`src/rtl/uart_tx_pkg.sv`:
```
// rtl/uart_tx_pkg.sv - shared FSM encoding, parity and frame constants for uart_tx
package uart_tx_pkg;

    localparam logic [2:0] S_IDLE   = 3'd0;
    localparam logic [2:0] S_START  = 3'd1;
    localparam logic [2:0] S_DATA   = 3'd2;
    localparam logic [2:0] S_PARITY = 3'd3;
    localparam logic [2:0] S_STOP   = 3'd4;

    localparam logic PAR_EVEN = 1'b0;
    localparam logic PAR_ODD  = 1'b1;

    localparam int DATA_BITS = 8;

endpackage

```
`src/rtl/uart_tx_if.sv`:
```
// rtl/uart_tx_if.sv - byte handshake and serial line bundle between a producer and uart_tx
interface uart_tx_if;

    logic [7:0] p_data;
    logic       par_en;
    logic       par_typ;
    logic       data_valid;
    logic       tx_ready;
    logic       tx_out;
    logic       busy;

    modport master (
        output p_data, par_en, par_typ, data_valid,
        input  tx_ready, tx_out, busy
    );

    modport slave (
        input  p_data, par_en, par_typ, data_valid,
        output tx_ready, tx_out, busy
    );

endinterface

```
`src/rtl/uart_baud_tick.sv`:
```
// rtl/uart_baud_tick.sv - bit-time counter producing a tick on the last cycle of each bit
module uart_baud_tick #(
    parameter int CLKS_PER_BIT = 1
) (
    input  logic clk,
    input  logic rst,
    input  logic clear,
    output logic bit_done,
    output logic next_done
);

    localparam logic [15:0] LAST = 16'(CLKS_PER_BIT - 1);

    logic [15:0] cnt;

    always_ff @(posedge clk) begin
        if (!rst || clear) begin
            cnt <= 16'd0;
        end else if (bit_done) begin
            cnt <= 16'd0;
        end else begin
            cnt <= cnt + 16'd1;
        end
    end

    assign bit_done = (cnt == LAST);

    // Lets the owner register a signal that is high exactly in the final cycle of a bit.
    assign next_done = (LAST == 16'd0) ||
                       (!clear && !bit_done && (cnt == LAST - 16'd1));

endmodule

```
`src/rtl/uart_tx.sv`:
```
// rtl/uart_tx.sv - 8N1/8E1/8O1 UART transmitter with back-to-back frame support
module uart_tx
    import uart_tx_pkg::*;
#(
    parameter int CLKS_PER_BIT = 1
) (
    input  logic     clk,
    input  logic     rst,
    uart_tx_if.slave bus
);

    logic [2:0]           state, state_n;
    logic [2:0]           bit_idx, bit_idx_n;
    logic [DATA_BITS-1:0] data_r;
    logic                 par_en_r, par_typ_r;
    logic                 tx_r, tx_n;
    logic                 busy_r;
    logic                 ready_r, ready_n;
    logic                 bit_done, next_done;
    logic                 accept;
    logic                 parity_bit;

    assign accept     = bus.data_valid && ready_r;
    assign parity_bit = (^data_r) ^ (par_typ_r != PAR_EVEN);

    uart_baud_tick #(.CLKS_PER_BIT(CLKS_PER_BIT)) u_baud (
        .clk       (clk),
        .rst       (rst),
        .clear     (state == S_IDLE),
        .bit_done  (bit_done),
        .next_done (next_done)
    );

    always_comb begin
        state_n   = state;
        bit_idx_n = bit_idx;
        tx_n      = tx_r;
        case (state)
            S_IDLE: begin
                if (accept) begin
                    state_n = S_START;
                    tx_n    = 1'b0;
                end
            end
            S_START: begin
                if (bit_done) begin
                    state_n   = S_DATA;
                    bit_idx_n = 3'd0;
                    tx_n      = data_r[0];
                end
            end
            S_DATA: begin
                if (bit_done) begin
                    if (bit_idx == 3'(DATA_BITS - 1)) begin
                        state_n = par_en_r ? S_PARITY : S_STOP;
                        tx_n    = par_en_r ? parity_bit : 1'b1;
                    end else begin
                        bit_idx_n = bit_idx + 3'd1;
                        tx_n      = data_r[bit_idx + 3'd1];
                    end
                end
            end
            S_PARITY: begin
                if (bit_done) begin
                    state_n = S_STOP;
                    tx_n    = 1'b1;
                end
            end
            S_STOP: begin
                // tx_ready is only high on the last stop cycle, so accept implies bit_done here.
                if (bit_done) begin
                    state_n = accept ? S_START : S_IDLE;
                    tx_n    = !accept;
                end
            end
            default: begin
                state_n = S_IDLE;
                tx_n    = 1'b1;
            end
        endcase
        ready_n = (state_n == S_IDLE) || ((state_n == S_STOP) && next_done);
    end

    always_ff @(posedge clk) begin
        if (!rst) begin
            state     <= S_IDLE;
            bit_idx   <= 3'd0;
            data_r    <= '0;
            par_en_r  <= 1'b0;
            par_typ_r <= 1'b0;
            tx_r      <= 1'b1;
            busy_r    <= 1'b0;
            ready_r   <= 1'b1;
        end else begin
            state   <= state_n;
            bit_idx <= bit_idx_n;
            tx_r    <= tx_n;
            busy_r  <= (state_n != S_IDLE);
            ready_r <= ready_n;
            if (accept) begin
                data_r    <= bus.p_data;
                par_en_r  <= bus.par_en;
                par_typ_r <= bus.par_typ;
            end
        end
    end

    assign bus.tx_out   = tx_r;
    assign bus.busy     = busy_r;
    assign bus.tx_ready = ready_r;

endmodule

```
`src/flat_wrapper.sv`:
```
// flat-port wrapper written by rule: the top's interface ports become plain ports
module uart_tx_flat import uart_tx_pkg::*;
#(
    parameter int CLKS_PER_BIT = 1
)
  (clk, rst, bus_p_data, bus_par_en, bus_par_typ, bus_data_valid, bus_tx_ready, bus_tx_out, bus_busy);
  uart_tx_if bus_i ();
  input  logic clk;
  input  logic rst;
  input wire logic [$bits(bus_i.p_data)-1:0] bus_p_data;
  input wire logic [$bits(bus_i.par_en)-1:0] bus_par_en;
  input wire logic [$bits(bus_i.par_typ)-1:0] bus_par_typ;
  input wire logic [$bits(bus_i.data_valid)-1:0] bus_data_valid;
  output wire logic [$bits(bus_i.tx_ready)-1:0] bus_tx_ready;
  output wire logic [$bits(bus_i.tx_out)-1:0] bus_tx_out;
  output wire logic [$bits(bus_i.busy)-1:0] bus_busy;
  assign bus_i.p_data = bus_p_data;
  assign bus_i.par_en = bus_par_en;
  assign bus_i.par_typ = bus_par_typ;
  assign bus_i.data_valid = bus_data_valid;
  assign bus_tx_ready = bus_i.tx_ready;
  assign bus_tx_out = bus_i.tx_out;
  assign bus_busy = bus_i.busy;
  uart_tx #(.CLKS_PER_BIT(CLKS_PER_BIT)) u_core (.clk(clk), .rst(rst), .bus(bus_i));
endmodule
```
`config.mk`:
```
export PLATFORM = asap7
export DESIGN_NAME = uart_tx_flat
export DESIGN_NICKNAME = d
export VERILOG_FILES = /design/src/rtl/uart_tx_pkg.sv /design/src/rtl/uart_tx_if.sv /design/src/rtl/uart_baud_tick.sv /design/src/rtl/uart_tx.sv /design/src/flat_wrapper.sv
export SDC_FILE = /design/constraint.sdc
export NUM_CORES = 1
export LEC_CHECK = 0
export BUFFER_PORTS_ARGS = -buffer_cell BUFx2_ASAP7_75t_R
export CORE_ASPECT_RATIO = 0.75
export CORE_UTILIZATION = 34
export CORNER = BC
export DETAILED_ROUTE_END_ITERATION = 6
export HOLD_SLACK_MARGIN = 12.0
export SLEW_MARGIN = 20
export SYNTH_ARGS = -nofsm -noshare
export SYNTH_HDL_FRONTEND = slang
export SYNTH_HIERARCHICAL = 1
export SYNTH_MINIMUM_KEEP_SIZE = 0
export SYNTH_SLANG_ARGS = --single-unit
```
`constraint.sdc`:
```
# times in ps, capacitances in fF
create_clock -name clk -period 760 [get_ports clk]
set_clock_uncertainty 20 [all_clocks]
set_input_delay 38 -clock clk [delete_from_list [all_inputs] [get_ports clk]]
set_output_delay 38 -clock clk [all_outputs]
set_load 2 [all_outputs]
```
==> results of run 1 <==
-- cells in the mapped netlist (all sizes together) --
cell type   n
NOR2        6
TIEHI       1
OR5         1
AND4        2
OR3        12
AO221       1
XOR2        6
AO22        1
OA21        1
AOI21       1
AO32        6
AND5        2
DFFHQN     35
OR4         6
BUF        12
XNOR2       7
AO21        8
AOI211      1
NOR3        1
AND3       18
INV        16
OR2         3
NAND2      18
AND2       15
OAI22       1
OA211      14
OAI21       6
-- final timing paths --
check                                   startpoint                               end  slack [ps]  cells past startpoint
setup / recovery  u_core/u_baud/cnt[12]$_SDFF_PP0_    u_core/bit_idx[1]$_SDFFE_PN0P_         488                      9
hold / removal                      bus_data_valid    u_core/bus.tx_out$_SDFFE_PN1P_          17                      5
setup reg to reg  u_core/u_baud/cnt[12]$_SDFF_PP0_    u_core/bit_idx[1]$_SDFFE_PN0P_         488                      9
hold reg to reg   u_core/u_baud/cnt[15]$_SDFF_PP0_  u_core/u_baud/cnt[15]$_SDFF_PP0_          29                      2
-- registers in the layout, summed over array words and instances (netlist names) --
register             cells
u_core/state             3
u_core/u_baud/cnt       16
u_core/bus.tx_ready      1
u_core/bus.tx_out        1
u_core/bit_idx           3
u_core/bus.busy          1
u_core/par_en_r          1
u_core/data_r            8
u_core/par_typ_r         1
-- cell type report --
class | count | area [um2] | share of cell area
Timing Repair Buffer | 36 | 2.62 | 0.0856
Tap cell | 56 | 1.63 | 0.0532
Clock inverter | 1 | 0.0729 | 0.00238
Inverter | 16 | 0.758 | 0.0247
Clock buffer | 7 | 0.714 | 0.0233
Multi-Input combinational cell | 137 | 14.6 | 0.477
Tie cell | 1 | 0.0437 | 0.00143
Sequential cell | 35 | 10.2 | 0.333
-- cells by family (layout without fill, tap and decap cells) --
kind of cell / count (synthesis) / after routing
xor gates and xnor gates: 13 / 13
buffers and inverters: 28 / 60
AOI/OAI and AO/OA: 40 / 40
other: 1 / 1
DFF: 35 / 35
and+or+nand+nor: 84 / 84
-- per-layer routing --
| layer | track usage | vias to the layer above |
|---|---|---|
| M1 | - | 756 |
| M2 | 0.121 | 926 |
| M3 | 0.0773 | 86 |
| M4 | 0.0148 | 18 |
| M5 | 0.0239 | 0 |
| M6 | 0 | 0 |
| M7 | 0 | - |
-- power breakdown --
part	switching (W)	internal, W	leakage (nW)	total (W)
Clock	0.0000250	0.0000216	0.582	0.0000467
Combinational	0.0000115	0.0000176	12.3	0.0000291
Sequential	0.00000373	0.0000730	5.67	0.0000768
Total	0.0000403	0.000112	18.6	0.000153
-- through the flow --
stage	utilization	area (um2)
after floorplan	-	26.8
final	0.398	30.7
after detailed placement	0.368	28.4
after global routing	0.398	30.7
after CTS	0.398	30.7
after global placement	0.368	28.4
-- layout by cell type (no fill, tap or decap), drive strengths merged, types with 2 or more instances in the layout --
cell    instances
OR3            12
AND2           15
BUF            43
OAI21           6
OR2             3
AO21            8
AND4            2
OR4             6
XNOR2           7
INV            17
NAND2          18
AND3           18
DFFHQN         35
XOR2            6
AO32            6
AND5            2
OA211          14
NOR2            6
-- worst reg2reg max path, delay by kind of cell (launching register included) --
family / cells / stage delay, ps
compound gates: 3 / 64
flops: 1 / 54
simple gates: 5 / 124
buf+inv: 1 / 11
==> results by group, run 1 <==
CTS
  – CTS Hold Bufs: 21
  – Clock tree sinks: 35
  – CTS buffer count: 5
  – Post-cts sizing count: 0
  – Clock buffer depth: 2
  – Clock latency on the worst-skew pair: 39 ps
  – Clock transition at the registers of the reported paths: 26 ps
  – CTS tree: built
  – Postcts setup bufs: 0
  – # H-tree levels: 2
  – CTS Root Cell: BUFx2

Yosys
  – Synth top area share: 0.381
  – Syn_area_per_cell: 0.133 um2
  – Yosys cell types: 35
  – Xor/xnor share of the synthesized area: 0.0801
  – Dominant cell type by area after synthesis: DFFHQNx1
  – Post-synthesis sequential area ratio: 0.381
  – Mapped Cells: 201
  – Compound-gate portion of the synthesized area: 0.170
  – Largest cells by area after synthesis: DFFHQNx1 (38%), OA211x2 (6.1%), AND3x1 (5.9%), NAND2x1 (5.6%), AND2x2 (4.6%)
  – Adder-Cell Fraction of Synth Area: 0
  – Ys Warns: 34
  – FF+latch count, synth: 35
  – Syn_nets: 214
  – Main combinational cell family by area after synthesis: simple AND/OR/NAND/NOR gates
  – Mapped Area: 26.8 um2
  – Simple-Gate Fraction of Synth Area: 0.296

STA
  – F_max: 3670 MHz
  – RSZ-0062 raised after global routing: no
  – Slew @ Worst Pin: 123 ps
  – Final hold violation count: 0
  – Setup TNS: 0 ps
  – Finish-stage setup viols: 0
  – Fin crit share: 0.358
  – Slew Viols, Final: 0
  – Final Critical Period: 272 ps
  – Final WS setup: 488 ps
  – Hold WS: 16.6 ps
  – Rel. slew slack: 0.616

Final layout
  – Share of cells above drive strength 1: 0.395
  – Layout area overhead: 14.6%
  – # nets final: 245
  – Fin cells: 289
  – Fill cells: 369
  – Number of diodes: 0

Worst setup path
  – CP max-delay cell: DFFHQNx1
  – Crit Path Max Fanout: 6
  – Startpoint Class: flop
  – Crit path DAT: 292 ps
  – Worst path bufs/invs: 1
  – CP Capture Type: flop
  – CP peak stage delay: 54 ps
  – Ordered list of cells on the worst path: AND4x1 > AND5x1 > AND2x2 > INVx2 > OR4x1 > AO32x1 > AO21x1 > AO22x2 > AND2x4
  – WS Path Type: reg2reg
  – Req. time, crit path: 779 ps
  – CP top delay family: simple AND/OR/NAND/NOR gates

Placement
  – Final GP Congestion: 0.526
  – Half-perimeter wire length after placement: 295 um
  – # port buffers: 15
  – Inst Count DP: 260
  – Pre-CTS setup slack: 489 ps

Routing
  – Vias/cell: 6.18
  – M2 WL: 196 um
  – Residual DRC: 0
  – M3 wire length: 172 um
  – Total number of vias: 1786
  – M4 WL post-DR: 38 um
  – TritonRoute pass-1 iters: 4
  – Highest routed layer: M5
  – Drt first-iter violations: 75
  – Drt wl/cell: 1.47 um
  – WL final: 425 um
  – ANT nets after route: 0

Worst hold path
  – Worst min path class: in2reg

Global route
  – GR Overflow Total: 0
  – Largest net degree at the start of global routing: 21
  – Total GRT Usage: 0.0481
  – Vias in the first global route: 1667
  – First-pass GRT wire length: 728 um

Pwr
  – Worst VDD drop: 0.00106 V
  – Power Dens Cells: 4970 nW/um2
  – Tot Pwr: 0.000153 W
  – P_leak: 18.6 nW

Run status
  – Status: complete, no violations

Floorplan
  – CORE AREA: 77.2 um2
  – Chip Width: 12.2 um
  – Effective utilization at floorplan: 0.347
  – I/O pins: 16
  – FP Rows: 28
  – DIE HEIGHT: 9.68 um
  – Die area: 119 um2

Flow run
  – Max cap viols: 0
Note: power is estimated with default switching activity, not from simulation.
==> inputs of run 2 (changes only) <==
- ABC_AREA: default -> 1
- clock period: 760 -> 230 ps (I/O delays scaled with it)
==> results by group, run 2 <==
Run status
  – Status: complete, no violations (unchanged)

Final layout
  – Commonest non-fill, non-tap cell in the layout: BUFx2 (unchanged)
  – # nets final: 370 (was 245)
  – Share of cells above drive strength 1: 0.489 (was 0.395)
  – Number of diodes: 0 (unchanged)
  – Design area: 42.7 um2 (was 30.7 um2)
  – Commonest cells after routing, fill and taps aside: BUFx2 (67), INVx1 (36), DFFHQNx1 (35) (was BUFx2 (41), DFFHQNx1 (35), AND3x1 (18))
  – Largest registers: u_core/u_baud/cnt: 16 flops, u_core/data_r: 8 flops (unchanged)
  – Fill cells: 499 (was 369)
  – Max reg flops: 16 (unchanged)
  – Layout area overhead: 21.9% (was 14.6%)
  – Largest reg by FF count: u_core/u_baud/cnt (unchanged)

Pwr
  – Switch share: 0.291 (was 0.264)
  – Sequential Power Share: 0.426 (was 0.503)
  – Worst VDD drop: 0.00263 V (was 0.00106 V)
  – Comb power frac: 0.286 (was 0.191)
  – P_leak: 27.3 nW (was 18.6 nW)
  – Clock Power Share: 0.288 (was 0.306)
  – Power Dens Cells: 14500 nW/um2 (was 4970 nW/um2)
  – Int Pwr: 0.000438 W (was 0.000112 W)
  – Tot Pwr: 0.000618 W (was 0.000153 W)
  – Net Sw Power: 0.000180 W (was 0.0000403 W)

CTS
  – Clock latency on the worst-skew pair: 42 ps (was 39 ps)
  – Postcts setup bufs: 0 (unchanged)
  – Clock buffer depth: 2 (unchanged)
  – Clock tree sinks: 35 (unchanged)
  – CTS Root Cell: BUFx4 (was BUFx2)
  – Clock transition at the registers of the reported paths: 18 ps (was 26 ps)
  – # H-tree levels: 2 (unchanged)
  – CTS tree: built (unchanged)
  – CTS buffer count: 5 (unchanged)

STA
  – F_max: 4590 MHz (was 3670 MHz)
  – Final hold violation count: 0 (unchanged)
  – RSZ-0062 raised after global routing: no (unchanged)
  – Rel. slew slack: 0.822 (was 0.616)
  – Final Critical Period: 218 ps (was 272 ps)
  – Hold WS: 14.4 ps (was 16.6 ps)
  – Fin crit share: 0.947 (was 0.358)
  – Slew Viols, Final: 0 (unchanged)
  – Setup TNS: 0 ps (unchanged)
  – Slew @ Worst Pin: 57.0 ps (was 123 ps)
  – Finish-stage setup viols: 0 (unchanged)

Floorplan
  – Die area: 148 um2 (was 119 um2)
  – CORE AREA: 101 um2 (was 77.2 um2)
  – FP Rows: 32 (was 28)
  – DIE HEIGHT: 10.8 um (was 9.68 um)
  – I/O pins: 16 (unchanged)
  – Effective utilization at floorplan: 0.348 (was 0.347)
  – Chip Width: 13.7 um (was 12.2 um)

Routing
  – Residual DRC: 0 (unchanged)
  – TritonRoute pass-1 iters: 2 (was 4)
  – Drt wl/cell: 1.45 um (was 1.47 um)
  – WL final: 612 um (was 425 um)
  – Vias/cell: 5.70 (was 6.18)
  – ANT nets after route: 0 (unchanged)
  – Drt first-iter violations: 41 (was 75)
  – Total number of vias: 2406 (was 1786)

Yosys
  – Largest cells by area after synthesis: DFFHQNx1 (29%), NOR2x1 (8.5%), OA21x2 (6.1%), NAND2x1 (6.0%), AOI21x1 (5.0%) (was DFFHQNx1 (38%), OA211x2 (6.1%), AND3x1 (5.9%), NAND2x1 (5.6%), AND2x2 (4.6%))
  – FF+latch count, synth: 35 (unchanged)
  – Yosys cell types: 34 (was 35)
  – Ys Warns: 34 (unchanged)
  – Syn_area_per_cell: 0.126 um2 (was 0.133 um2)
  – Post-synthesis sequential area ratio: 0.291 (was 0.381)
  – Synth top area share: 0.291 (was 0.381)
  – Top_reg_cell synth: DFFHQNx1 (unchanged)
  – Mapped Area: 35.0 um2 (was 26.8 um2)
  – Asr flop ratio synth: 0 (unchanged)
  – Syn_nets: 291 (was 214)
  – Mapped Cells: 278 (was 201)
  – Most frequent cell after synthesis: INVx1 (was DFFHQNx1)
  – Top post-synthesis cells by count: INVx1 (36), DFFHQNx1 (35), NOR2x1 (34) (was DFFHQNx1 (35), AND3x1 (18), NAND2x1 (17))
  – Dominant cell type by area after synthesis: DFFHQNx1 (unchanged)

Placement
  – Placed instance area: 37.9 um2 (was 28.4 um2)
  – Final GP Congestion: 0.516 (was 0.526)
  – # port buffers: 15 (unchanged)
  – Half-perimeter wire length after placement: 424 um (was 295 um)

Worst setup path
  – CP Capture Type: flop (unchanged)
  – Crit Path Max Fanout: 3 (was 6)
  – CP max-delay cell: DFFHQNx1 (unchanged)
  – Startpoint Class: flop (unchanged)
  – Worst path bufs/invs: 1 (unchanged)
  – WS Path Type: reg2reg (unchanged)
  – Ordered list of cells on the worst path: NAND2x1 > NOR2x2 > NAND2x2 > NOR2x2 > INVx3 > OR4x1 > OA21x2 > AND2x2 > AND2x2 > AOI21x1 (was AND4x1 > AND5x1 > AND2x2 > INVx2 > OR4x1 > AO32x1 > AO21x1 > AO22x2 > AND2x4)
  – Req. time, crit path: 242 ps (was 779 ps)
  – CP top delay family: simple AND/OR/NAND/NOR gates (unchanged)
  – CP peak stage delay: 47 ps (was 54 ps)
  – Crit path DAT: 229 ps (was 292 ps)
  – R2R setup slack: 12 ps (was 488 ps)

Global route
  – Total GRT Usage: 0.0542 (was 0.0481)
  – Vias in the first global route: 2324 (was 1667)
  – GR Overflow Total: 0 (unchanged)
  – Largest net degree at the start of global routing: 16 (was 21)
  – First-pass GRT wire length: 1030 um (was 728 um)

Flow run
  – Max cap viols: 0 (unchanged)

Worst hold path
  – Worst min path class: in2reg (unchanged)
-- run 2: routing by layer --
| metal | global-route usage | vias to the layer above | wire, um |
|---|---|---|---|
| M2 | 0.129 | 1269 | 274 |
| M7 | 0 | - | 0 |
| M4 | 0.0124 | 12 | 39 |
| M6 | 0 | 0 | 0 |
| M1 | - | 1027 | - |
| M5 | 0.0144 | 0 | 14 |
| M3 | 0.106 | 98 | 284 |
-- run 2: path summary, 6_finish.rpt --
| path | startpoint | end | depth (start not counted) |
|---|---|---|---|
| worst max-delay path | u_core/u_baud/cnt[1]$_SDFF_PP0_ | u_core/bus.busy$_SDFF_PN0_ | 10 |
| worst min-delay path | rst | u_core/bit_idx[2]$_SDFFE_PN0P_ | 5 |
| worst max register to register | u_core/u_baud/cnt[1]$_SDFF_PP0_ | u_core/bus.busy$_SDFF_PN0_ | 10 |
| worst min register to register | u_core/bus.tx_out$_SDFFE_PN1P_ | u_core/bus.tx_out$_SDFFE_PN1P_ | 3 |
-- run 2: power groups by stage --
stage	sequential, W	combinational (W)	clock, W
after CTS	0.000263	0.000175	0.000181
after floorplan	0.000268	0.000142	0
final	0.000263	0.000177	0.000178
after global routing	0.000264	0.000185	0.000187
after detailed placement	0.000271	0.000152	0
after global placement	0.000271	0.000151	0
-- run 2: through the flow --
stage	setup slack [ps]	cells	util
detailed placement	8.26	362	0.376
CTS	7.14	422	0.423
global placement	10.4	362	0.376
global route	3.80	422	0.424
finish	12.3	422	0.424
floorplan	0.281	278	-
-- run 2: layout make-up --
class | count | area, um2 | area share
tie cells | 1 | 0.0437 | 0.00102
well taps | 64 | 1.87 | 0.0437
multi-input cells | 187 | 21.2 | 0.497
flip-flops and latches | 35 | 10.2 | 0.239
inverters | 43 | 2.06 | 0.0481
repair buffers | 84 | 6.37 | 0.149
clock inverters | 1 | 0.0729 | 0.00171
clock buffers | 7 | 0.860 | 0.0201
-- run 2: logic make-up after synthesis --
kind of cell | synth area share
buf+inv | 0.103
flops | 0.291
xor+xnor | 0.0687
fa+ha+maj | 0.00375
other cells | 0.00125
compound gates | 0.202
simple gates | 0.330
-- run 2: timing repair --
item | CTS | global route
resized for setup | 0 | 1
endpoints found under the hold margin | 20 | 0
hold buffers | 52 | 0
setup endpoints to repair | 0 | 1
-- run 2: tightest hold or removal path: stages --
cell     delay (ps)
BUFx2            11
BUFx2            12
BUFx2            16
AND2x2           15
OA211x2          22
